==> config.mk <==
export PLATFORM = ihp-sg13g2
export DESIGN_NAME = aes_mix_columns_iter
export DESIGN_NICKNAME = d
export VERILOG_FILES = /design/src/rtl/aes_pkg.sv /design/src/rtl/aes_mix_column_word.sv /design/src/rtl/aes_mix_columns_iter.sv
export SDC_FILE = /design/constraint.sdc
export NUM_CORES = 1
export LEC_CHECK = 0
export BUFFER_PORTS_ARGS = -buffer_cell sg13g2_buf_2
export CAP_MARGIN = 10
export CORE_MARGIN = 20
export CORE_UTILIZATION = 54
export CTS_CLUSTER_DIAMETER = 30
export DETAILED_ROUTE_END_ITERATION = 10
export GPL_TIMING_DRIVEN = 0
export HOLD_SLACK_MARGIN = 0.08
export PLACE_DENSITY = 0.81
export RECOVER_POWER = 25
export SLEW_MARGIN = 10
export SYNTH_ARGS = -nofsm -noshare
export SYNTH_HDL_FRONTEND = slang
export SYNTH_SLANG_ARGS = --single-unit
==> constraint.sdc <==
create_clock -name clk -period 2.6 [get_ports clk]
set_input_delay 0.13 -clock clk [delete_from_list [all_inputs] [get_ports clk]]
set_output_delay 0.13 -clock clk [all_outputs]
set_load 0.005 [all_outputs]
==> src/rtl/aes_pkg.sv <==
// rtl/aes_pkg.sv - shared AES GF(2^8) helpers, mode constants and state byte layout
package aes_pkg;

  localparam logic MC_FWD = 1'b0;
  localparam logic MC_INV = 1'b1;

  typedef enum logic [1:0] {
    ST_IDLE = 2'd0,
    ST_BUSY = 2'd1,
    ST_DONE = 2'd2
  } mc_state_e;

  function automatic logic [7:0] xtime(input logic [7:0] a);
    return {a[6:0], 1'b0} ^ (a[7] ? 8'h1b : 8'h00);
  endfunction

  function automatic logic [7:0] gf_mul_9(input logic [7:0] a);
    return xtime(xtime(xtime(a))) ^ a;
  endfunction

  function automatic logic [7:0] gf_mul_b(input logic [7:0] a);
    logic [7:0] x2;
    x2 = xtime(a);
    return xtime(xtime(x2)) ^ x2 ^ a;
  endfunction

  function automatic logic [7:0] gf_mul_d(input logic [7:0] a);
    logic [7:0] x4;
    x4 = xtime(xtime(a));
    return xtime(x4) ^ x4 ^ a;
  endfunction

  function automatic logic [7:0] gf_mul_e(input logic [7:0] a);
    logic [7:0] x2;
    logic [7:0] x4;
    x2 = xtime(a);
    x4 = xtime(x2);
    return xtime(x4) ^ x4 ^ x2;
  endfunction

  // State is row-major: s(r,c) occupies bits [byte_msb(r,c) -: 8].
  function automatic int byte_msb(input int r, input int c);
    return 127 - 32 * r - 8 * c;
  endfunction

endpackage

==> src/rtl/aes_mix_column_word.sv <==
// rtl/aes_mix_column_word.sv - combinational MixColumns / InvMixColumns on one 32-bit column
module aes_mix_column_word
  import aes_pkg::*;
#(
  parameter bit SUPPORT_INV = 1'b1
) (
  input  logic [31:0] col_in,
  input  logic        mode,
  output logic [31:0] col_out
);

  logic [7:0] a0, a1, a2, a3;
  logic [7:0] x0, x1, x2, x3;
  logic [31:0] fwd;

  assign {a0, a1, a2, a3} = col_in;
  assign x0 = xtime(a0);
  assign x1 = xtime(a1);
  assign x2 = xtime(a2);
  assign x3 = xtime(a3);

  assign fwd = {x0 ^ x1 ^ a1 ^ a2 ^ a3,
                a0 ^ x1 ^ x2 ^ a2 ^ a3,
                a0 ^ a1 ^ x2 ^ x3 ^ a3,
                x0 ^ a0 ^ a1 ^ a2 ^ x3};

  if (SUPPORT_INV) begin : g_inv
    logic [31:0] inv;
    assign inv = {gf_mul_e(a0) ^ gf_mul_b(a1) ^ gf_mul_d(a2) ^ gf_mul_9(a3),
                  gf_mul_9(a0) ^ gf_mul_e(a1) ^ gf_mul_b(a2) ^ gf_mul_d(a3),
                  gf_mul_d(a0) ^ gf_mul_9(a1) ^ gf_mul_e(a2) ^ gf_mul_b(a3),
                  gf_mul_b(a0) ^ gf_mul_d(a1) ^ gf_mul_9(a2) ^ gf_mul_e(a3)};
    assign col_out = (mode == MC_INV) ? inv : fwd;
  end else begin : g_fwd
    logic unused_mode;
    assign unused_mode = mode;
    assign col_out = fwd;
  end

endmodule

==> src/rtl/aes_mix_columns_iter.sv <==
// rtl/aes_mix_columns_iter.sv - iterative AES MixColumns engine, COLS_PER_CYCLE columns per busy cycle
module aes_mix_columns_iter
  import aes_pkg::*;
#(
  parameter int COLS_PER_CYCLE = 1,
  parameter bit SUPPORT_INV    = 1'b1
) (
  input  logic         clk,
  input  logic         rst,
  input  logic         in_valid,
  output logic         in_ready,
  input  logic         in_mode,
  input  logic [127:0] in_data,
  output logic         out_valid,
  input  logic         out_ready,
  output logic [127:0] out_data
);

  if (COLS_PER_CYCLE != 1 && COLS_PER_CYCLE != 2 && COLS_PER_CYCLE != 4) begin : g_bad_cols
    $error("aes_mix_columns_iter: COLS_PER_CYCLE must be 1, 2 or 4");
  end

  mc_state_e    state_q, state_d;
  logic [1:0]   col_cnt_q, col_cnt_d;
  logic [127:0] data_q, data_d;
  logic         mode_q, mode_d;
  logic [31:0]  col_in  [COLS_PER_CYCLE];
  logic [31:0]  col_out [COLS_PER_CYCLE];

  // Gather the columns of the current group out of the row-major register.
  always_comb begin
    for (int k = 0; k < COLS_PER_CYCLE; k++) begin
      logic [1:0]  idx;
      logic [31:0] w;
      idx = col_cnt_q + 2'(k);
      w   = '0;
      for (int r = 0; r < 4; r++) begin
        w[31 - 8 * r -: 8] = data_q[byte_msb(r, int'(idx)) -: 8];
      end
      col_in[k] = w;
    end
  end

  for (genvar k = 0; k < COLS_PER_CYCLE; k++) begin : g_col
    aes_mix_column_word #(.SUPPORT_INV(SUPPORT_INV)) u_word (
      .col_in (col_in[k]),
      .mode   (mode_q),
      .col_out(col_out[k])
    );
  end

  always_comb begin
    state_d   = state_q;
    col_cnt_d = col_cnt_q;
    data_d    = data_q;
    mode_d    = mode_q;
    in_ready  = 1'b0;
    out_valid = 1'b0;
    case (state_q)
      ST_IDLE: begin
        in_ready = 1'b1;
        if (in_valid) begin
          data_d    = in_data;
          mode_d    = SUPPORT_INV ? in_mode : MC_FWD;
          col_cnt_d = '0;
          state_d   = ST_BUSY;
        end
      end
      ST_BUSY: begin
        for (int k = 0; k < COLS_PER_CYCLE; k++) begin
          logic [1:0] idx;
          idx = col_cnt_q + 2'(k);
          for (int r = 0; r < 4; r++) begin
            data_d[byte_msb(r, int'(idx)) -: 8] = col_out[k][31 - 8 * r -: 8];
          end
        end
        col_cnt_d = col_cnt_q + 2'(COLS_PER_CYCLE);
        if (int'(col_cnt_q) + COLS_PER_CYCLE == 4) begin
          state_d = ST_DONE;
        end
      end
      ST_DONE: begin
        out_valid = 1'b1;
        if (out_ready) begin
          state_d = ST_IDLE;
        end
      end
      default: state_d = ST_IDLE;
    endcase
  end

  assign out_data = data_q;

  always_ff @(posedge clk) begin
    if (rst) begin
      state_q   <= ST_IDLE;
      col_cnt_q <= '0;
      data_q    <= '0;
      mode_q    <= MC_FWD;
    end else begin
      state_q   <= state_d;
      col_cnt_q <= col_cnt_d;
      data_q    <= data_d;
      mode_q    <= mode_d;
    end
  end

endmodule

Yosys cells after proc, flatten, opt, wreduce, memory -nomap -nowiden
Index checks and enable logic that the tools add are counted.
{"block": "word_totals", "reg_bits": 133, "inputBits": 133, "output_inout_bits": 130}
{"block": "classes", "addsub": 10, "eq_ne": 6, "shifts": 12, "muxes": 27, "bitwise": 64, "n_reduce_logical": 5}
{"operator": "8-bit by 33-bit variable shift with 135-bit output (first input constant)", "count": 4}
{"operator": "8-bit by 33-bit variable part select with 135-bit output", "count": 4}
{"operator": "128-bit bitwise mux", "count": 4}
{"operator": "8-bit XOR", "count": 62}
{"operator": "135-bit by 8-bit variable part select with 8-bit output", "count": 2}
{"operator": "128-bit case mux with 2 select lines", "count": 1}
{"operator": "135-bit by 6-bit variable part select with 8-bit output", "count": 1}
{"operator": "135-bit by 7-bit variable part select with 8-bit output", "count": 1}
{"operator": "128-bit two-way mux", "count": 1}
{"operator": "8-bit negation with 33-bit output", "count": 2}
{"operator": "5-bit two-way mux", "count": 12}
{"operator": "6-bit negation with 33-bit output", "count": 1}
{"operator": "7-bit negation with 33-bit output", "count": 1}
{"operator": "32-bit two-way mux", "count": 1}
{"operator": "7-bit by 5-bit subtractor with 8-bit output (first input constant)", "count": 2}
{"operator": "8-bit by 5-bit XOR with 8-bit output", "count": 2}
{"operator": "2-bit two-way mux", "count": 4}
{"operator": "6-bit by 5-bit subtractor with 7-bit output (first input constant)", "count": 1}
{"operator": "2-bit inequality test (second input constant)", "count": 3}
{"operator": "2-bit case mux with 3 select lines", "count": 1}
{"operator": "5-bit by 5-bit subtractor with 6-bit output (first input constant)", "count": 1}
{"operator": "2-bit case mux with 2 select lines", "count": 1}
{"operator": "2-bit AND reduction", "count": 2}
{"operator": "2-bit by 1-bit adder with 3-bit output (second input constant)", "count": 1}
{"operator": "8 further kinds", "count": 9}

Longest topological paths before layout
Gate-level depths: netlist of the first run.
{"block": "depth", "word_depth": 20, "ltp_mapped": 14}

Modules after synthesis
A second synthesis of the first run with hierarchy kept.
{"block": "unflattened", "hier_cells": 935, "hier_area_um2": 16500.2}
{"module": "aes_mix_columns_iter", "instances": 1, "cells_each": 673, "area_each_um2": 12994.7, "seq_area_each_um2": 6515.5}
{"module": "aes_mix_column_word", "instances": 1, "cells_each": 262, "area_each_um2": 3505.4, "seq_area_each_um2": 0.0}

Least setup slack after synthesis of the first run
Ideal clock, no wire load.
{"block": "synth_timing", "path_type": "register -> register", "start": "register col_cnt_q[0]", "end": "register data_q[36], in the netlist out_data[36]", "setup_time_ps": 126, "arrival_ps": 1943, "slack_ps": 531, "path_stages_with_launch": 13, "n_path_buf": 3, "period_less_slack_ps": 2069, "path_cell_list": "dfrbpq_1 > buf_8 > mux4_1 > buf_8 > xnor2_1 > xnor2_1 > xnor2_1 > xor2_1 > xnor2_1 > and3_1 > buf_4 > o21ai_1 > a21oi_1"}
{"block": "synth_between", "elab_chain_len": 18, "elab_cells_between_ends": 102}
{"item": "from (decl)", "line": "aes_mix_columns_iter.sv:24", "text": "logic [1:0] col_cnt_q, col_cnt_d;"}
{"item": "from (signal assigned)", "line": "aes_mix_columns_iter.sv:102", "text": "col_cnt_q <= col_cnt_d;"}
{"item": "7-bit by 5-bit subtractor with 8-bit output", "line": "aes_pkg.sv:43", "text": "return 127 - 32 * r - 8 * c;"}
{"item": "135-bit by 8-bit variable part select with 8-bit output", "line": "aes_mix_columns_iter.sv:38", "text": "w[31 - 8 * r -: 8] = data_q[byte_msb(r, int'(idx)) -: 8];"}
{"item": "8-bit XOR or 5-bit two-way mux (tied branches)", "line": "aes_pkg.sv:14", "text": "return {a[6:0], 1'b0} ^ (a[7] ? 8'h1b : 8'h00);"}
{"item": "8-bit XOR, or another cell as far along", "line": "aes_pkg.sv:14"}
{"item": "5-bit two-way mux, or another cell as far along", "line": "aes_pkg.sv:14"}
{"item": "8-bit XOR", "line": "aes_pkg.sv:14"}
{"item": "8-bit XOR (on tied branches)", "line": "aes_pkg.sv:30, aes_pkg.sv:38, aes_pkg.sv:24"}
{"item": "8-bit XOR (on tied branches)", "line": "aes_pkg.sv:38, aes_pkg.sv:24"}
{"item": "8-bit XOR (3 in a row)", "line": "aes_mix_column_word.sv:29", "text": "assign inv = {gf_mul_e(a0) ^ gf_mul_b(a1) ^ gf_mul_d(a2) ^ gf_mul_9(a3),"}
{"item": "32-bit two-way mux", "line": "aes_mix_column_word.sv:33", "text": "assign col_out = (mode == MC_INV) ? inv : fwd;"}
{"item": "8-bit by 33-bit variable part select with 135-bit output", "line": "aes_mix_columns_iter.sv:74", "text": "data_d[byte_msb(r, int'(idx)) -: 8] = col_out[k][31 - 8 * r -: 8];"}
{"item": "128-bit bitwise mux (3 in a row)", "line": "aes_mix_columns_iter.sv:74"}
{"item": "128-bit bitwise mux *", "line": "aes_mix_columns_iter.sv:74"}
{"item": "128-bit case mux with 2 select lines *", "line": "aes_mix_columns_iter.sv:59", "text": "case (state_q)"}
{"item": "to (signal assigned)", "line": "aes_mix_columns_iter.sv:103", "text": "data_q <= data_d;"}
{"item": "to (decl)", "line": "aes_mix_columns_iter.sv:25", "text": "logic [127:0] data_q, data_d;"}
Mark *: on every way between the ends. The rest lies on a longest branch, timed or not.
A chain may end at the register's enable or synchronous reset.

Worst setup path in the final report of the first run
{"block": "layout_timing", "start": "register col_cnt_q[1]", "end": "register data_q[32], in the netlist out_data[32]"}
Same word-level chain as after synthesis.

==> results.ini, run 1 <==
[die]
num_io_pins = 263
initial_core_util = 0.5532
die_area_um2 = 47460
die_x_um = 217.9
core.rowCount = 46
core-area_um2 = 30880
taps = 0
die_height_um = 217.9

[routing]
post-route-drc-count = 0
drt_pre_antenna_iters = 5
routed_wl_mm = 80.97
drt_iter0_drc = 2150
num_vias = 13510
wl_per_cell_um = 45.11
wirelength_metal2_mm = 30.29
vias_per_cell = 7.529
wl_metal4_mm = 18.45
drtAntennaViolNets = 0
metal3_length_mm = 30.27

[yosys]
netlist_area_um2 = 17080
ys_top_cells_by_area = dfrbpq_1 38%, xnor2_1 17%, mux4_1 7.1%
synthMostInstantiatedCell = xnor2_1
synth_top_area_share = 0.3815
netlist-cell-type-count = 30
synth_comb_area_leader = XOR/XNOR gates
synth_common_cells = 201 x xnor2_1, 133 x dfrbpq_1, 108 x nand2_1, 104 x a21oi_1, 96 x a22oi_1
synth_flop_cell = dfrbpq_1
ys_warn_count = 1
yosysTopAreaCell = dfrbpq_1
synth_seq_cells = 133
synth.avg_cell_area_um2 = 16.33
yosysSeqAreaShare = 0.3815
synth_mux_area_frac = 0.07776
syn-instance-count = 1046
synth-compound-area-share = 0.1611
synthSimpleGateAreaFrac = 0.1203
post_synth_xor_area_fraction = 0.1963

[placement]
port_buffers = 261
pre_cts_ws_ps = -1151
dp_hpwl_mm = 49.49
gp_congestion = 0.6052

[power]
p_clk_frac = 0.198
p_int_mw = 8.092
p_sw_frac = 0.4053
max-vdd-ir-drop_mv = 11.13
p_comb_frac = 0.560
p_per_area_nw_per_um2 = 530.0
leakage_nw = 597.5
seq_power_share = 0.242
netSwitchingPower_mw = 5.516

[critical_path]
cp_max_fo = 8
slowest_delay_ps = 230
end_kind = register
cp-start-kind = register
r2r-end = out_data[32]
arrival_ps = 2910
r2r_slack_ps = -90
path_cells = buf_8, buf_16, buf_8, buf_16, buf_16, mux4_1, xor2_1, xor2_1, buf_2, xor2_1, xnor2_1, xnor2_1, o21ai_1, buf_2, o21ai_1, a221oi_1
critical_path_class = reg -> reg
worst-path-buf-inv = 7
crit_required_ps = 2810
cp_top_family = XOR/XNOR gates
cpMaxStageDelayCell = mux4_1
reg2reg_from = col_cnt_q[1]
rr_worst_depth = 16

[clock_network]
cts_buffer_depth = 3
cts_tree = built
numCtsBuffers = 49
clk_pin_slew_ps = 20
root_buffer = buf_8
clkSinkCount = 133
cts_max_level = 5
clk_latency_ps = 390

[global_route]
gr-usage-all-layers = 0.2070
grt_max_degree = 17
grt_pass1_vias = 11990
grt_first_pass_wirelength_mm = 105.8
antenna_found_initial = 0
overflow = 0

[worst_hold_path]
min-delay-start = rst
worstHoldPathCells = 4
hold_class = in -> reg
min_to = out_data[74]

[timing]
slew_violations = 0
setup_violations = 29
hold_ws_ps = 155.5
period_share = 1.036
slew_headroom = 0.8351
rsz0062_at_grt = true
fin_crit_ps = 2693
hold_violations = 0
drv_fanout = 1
fin_skew_ps = 17.86
clock.fmax_ghz = 0.3713
worst_pin_slew_ps = 413.5
fin_ws_ps = -93.32

[run]
maxCapViolations = 0

[layout]
antenna_cells = 0
syn_to_final_growth_pct = 50.30
regArea_um2 = 6517
multiInputGateArea_um2 = 9536
drive_gt1_frac = 0.1872
nets = 1925
n_fill_cell = 984

[run_status]
violations = max-fanout violations, negative setup slack
status = finished, violations left

[area by class of cell]
| cell class | count | area share |
|---|---|---|
| multi-input cells | 798 | 0.3714 |
| flip-flops and latches | 133 | 0.2538 |
| repair buffers | 571 | 0.2353 |
| clock buffers | 49 | 0.05858 |
| plain buffers | 90 | 0.03880 |
| tie cells | 133 | 0.03759 |
| inverters | 16 | 0.003392 |
| clock inverters | 5 | 0.001060 |
[sequential cells by signal, summed over array words and instances (netlist names)]
name / cells
out_data: 128
mode_q: 1
col_cnt_q: 2
state_q: 2
[routing by layer]
layer | vias up | GRT usage | share of wire
Metal5 | - | 0.003638 | 0.024
Metal2 | 6140 | 0.4785 | 0.37
Metal3 | 1939 | 0.2887 | 0.37
Metal1 | 5154 | - | -
Metal4 | 281 | 0.08855 | 0.23
[power groups by stage]
stage / registers, mW / clock network [mW] / logic, mW
after global placement: 3.27 / 0 / 5.31
final: 3.29 / 2.69 / 7.62
after CTS: 3.26 / 2.61 / 6.39
after detailed placement: 3.28 / 0 / 5.46
after global routing: 3.30 / 2.76 / 7.80
after floorplan: 3.24 / 0 / 3.92
[cells in the final DEF (no fill, tap or decap), types with 7 or more instances in the layout]
master	synthesis	layout
a21oi_1	104	102
buf_8	9	53
xnor2_1	201	201
mux4_1	32	32
a221oi_1	16	16
inv_1	16	21
nand2_1	108	105
a21o_1	12	12
buf_2	7	240
and2_1	7	7
buf_1	75	259
nand3_1	19	19
dfrbpq_1	133	132
nor3_1	14	14
xor2_1	30	30
nor2_2	0	7
buf_16	2	23
nor2_1	77	70
dlygate4sd3_1	0	128
tiehi	1	133
a22oi_1	96	96
o21ai_1	42	42
nor4_1	8	8
buf_4	5	7
nor2b_1	9	9
[cells by family after synthesis]
family,after synthesis
and+or+nand+nor,259
other,1
xor gates and xnor gates,231
AOI/OAI and AO/OA,270
muxes,38
buffers and inverters,114
DFF,133
[worst min-delay path: stages]
cell      delay [ps]
buf_1            130
nor3_1           110
nand2_1           60
nand3b_1          70
[per-stage QoR]
| step | setup TNS [ps] | cell area [um2] | util | cells | total power [mW] |
|---|---|---|---|---|---|
| after floorplan | 0 | 18040 | - | 1178 | 7.158 |
| after global placement | -452.5 | 20410 | 0.6609 | 1439 | 8.577 |
| after detailed placement | -98540 | 20910 | 0.6771 | 1508 | 8.739 |
| after CTS | 0 | 25160 | 0.8146 | 1747 | 12.25 |
| after global routing | -3386 | 25680 | 0.8314 | 1795 | 13.85 |
| final | -1016 | 25680 | 0.8314 | 1795 | 13.61 |
[worst max path at each step]
| stage | from | to | depth (start not counted) |
|---|---|---|---|
| after detailed placement | col_cnt_q[0] | out_data[28] | 16 |
| final | col_cnt_q[1] | out_data[32] | 16 |
| after CTS | col_cnt_q[1] | out_data[38] | 15 |
| after global placement | col_cnt_q[0] | out_data[60] | 11 |
| after floorplan | col_cnt_q[0] | out_data[36] | 12 |
| after global routing | col_cnt_q[1] | out_data[32] | 16 |
[timing repair]
action	in CTS	in global routing
endpoints found under the hold margin	129	0
gates resized for setup	32	24
setup endpoints to repair	129	120
hold buffers	128	0
setup buffers	60	53
pin swaps	37	35
No activity file was read; power rests on OpenSTA's default activity.
==> run 2: changes to the inputs <==
--- a/config.mk
+++ b/config.mk
@@ -13,6 +13,7 @@
 export DETAILED_ROUTE_END_ITERATION = 10
 export GPL_TIMING_DRIVEN = 0
 export HOLD_SLACK_MARGIN = 0.08
+export MAX_ROUTING_LAYER = Metal4
 export PLACE_DENSITY = 0.81
 export RECOVER_POWER = 25
 export SLEW_MARGIN = 10
==> run 2 against run 1 <==
The flow finishes with violations (design-rule violations, max-fanout violations, negative setup slack). Largest power group unchanged. Die area did not move. Critical path type unchanged. Critical path depth fell by 3. Register-to-register slack worse by 220 ps. Non-clock buffer count increased by 21. First-iteration DRC count increased by 30%. Design area is 0.85% higher. Sequential share of layout area fell by 0.21 points. Worst hold slack got worse by 5.2 ps. Highest routed layer is now Metal4. Via count is 4.2% higher. Count of clock-buffer cells in the layout did not move.
==> results.ini, run 2 (same netlist as run 1, synthesis figures left out) <==
[critical_path]
cp-start-kind = register
cp_max_fo = 4
crit_required_ps = 2850
critical_path_class = reg -> reg
arrival_ps = 3160
end_kind = register

[routing]
num_vias = 14080
routed_wl_mm = 86.60
drt_iter0_drc = 2796
drtAntennaViolNets = 0
post-route-drc-count = 9
wl_per_cell_um = 47.68
drt_pre_antenna_iters = 11
vias_per_cell = 7.751

[power]
p_per_area_nw_per_um2 = 544.9
leakage_nw = 589.6
max-vdd-ir-drop_mv = 10.41

[layout]
final_common_cell = buf_1
fin_cells = 1816
antenna_cells = 0
mostFrequentLayoutCells = 279 x buf_1, 240 x buf_2, 201 x xnor2_1
final_area_um2 = 25900
drive_gt1_frac = 0.1883
syn_to_final_growth_pct = 51.59
post-route-util = 0.8385
largest_reg_flops = 128
nets = 1946

[clock_network]
clkSinkCount = 133
clk_latency_ps = 400
cts_tree = built
numCtsBuffers = 49
cts_buffer_depth = 3
root_buffer = buf_8
clk_pin_slew_ps = 30
cts_max_level = 5

[placement]
gp_congestion = 0.7611
dp.cells = 1508
port_buffers = 261
dpl_cell_area_um2 = 20910
dp_hpwl_mm = 49.49
pre_cts_ws_ps = -1151

[die]
core-area_um2 = 30880
die_height_um = 217.9
die_x_um = 217.9
initial_core_util = 0.5532
die_area_um2 = 47460
core.rowCount = 46
taps = 0
num_io_pins = 263

[global_route]
grt_pass1_vias = 12070
grt_max_degree = 17
grt_first_pass_wirelength_mm = 107.2
gr-usage-all-layers = 0.2891
overflow = 0
antenna_found_initial = 0

[run_status]
violations = design-rule violations, max-fanout violations, negative setup slack
status = finished, violations left

[timing]
tns_ps = -7457
fin_ws_ps = -309.0
fin_skew_ps = 26.22
drv_fanout = 1
clock.fmax_ghz = 0.3438
setup_violations = 77
slew_violations = 0
period_share = 1.119
fin_crit_ps = 2909
slew_headroom = 0.8194
worst_pin_slew_ps = 452.9
hold_violations = 0

[run]
maxCapViolations = 0

[worst_hold_path]
hold_class = in -> reg

==> run 2: path summary, 6_finish.rpt <==
| path | cells after the start | to | start | slack, ps |
|---|---|---|---|---|
| worst max-delay path | 13 | out_data[91] | col_cnt_q[1] | -310 |
| worst min-delay path | 4 | out_data[74] | rst | 150 |
| worst min register to register | 2 | out_data[98] | out_data[98] | 320 |
| worst max register to register | 13 | out_data[91] | col_cnt_q[1] | -310 |
==> run 2: stage by stage <==
step	total power, mW	hold WS, ps
floorplan	7.158	235.8
global placement	8.577	308.7
detailed placement	8.739	311.1
CTS	12.25	81.39
global route	14.19	160.5
finish	14.11	150.3
==> run 2: power by group <==
group	switching (mW)	internal, mW
Sequential	0.176	3.12
Combinational	4.88	3.21
Clock	0.899	1.83
==> run 2: metal layers <==
| layer | wire length [um] | GRT usage | up-vias |
|---|---|---|---|
| Metal5 | 0 | - | - |
| Metal4 | 20740 | 0.07494 | 0 |
| Metal3 | 34530 | 0.2991 | 2562 |
| Metal2 | 31330 | 0.4905 | 6319 |
| Metal1 | - | - | 5195 |
==> run 2: layout make-up <==
type | instances | area [um2]
clock inverter | 5 | 27.22
buffer | 91 | 1025
fill | 958 | 4986
tie | 133 | 965.3
clock buffer | 49 | 1504
sequential | 133 | 6519
inverter | 16 | 87.09
timing repair buffer | 591 | 6216
multi-input combinational | 798 | 9551
==> run 2: what timing repair did <==
item | CTS | global route
gates cloned | 0 | 0
endpoints found under the setup margin | 129 | 120
hold endpoints to repair | 129 | 0
setup buffers | 60 | 73
gates resized for setup | 32 | 32
pin swaps | 37 | 37
hold buffers | 128 | 0
==> run 2: critical path, cell delays in order, from the launching register on <==
cell,delay [ps]
dfrbpq_2,180
buf_8,70
buf_2,110
mux4_1,360
xnor2_1,280
xnor2_1,290
buf_1,190
xnor2_1,120
xnor2_1,190
mux2_1,240
xnor2_1,330
buf_8,180
nand2_1,70
a21oi_1,130
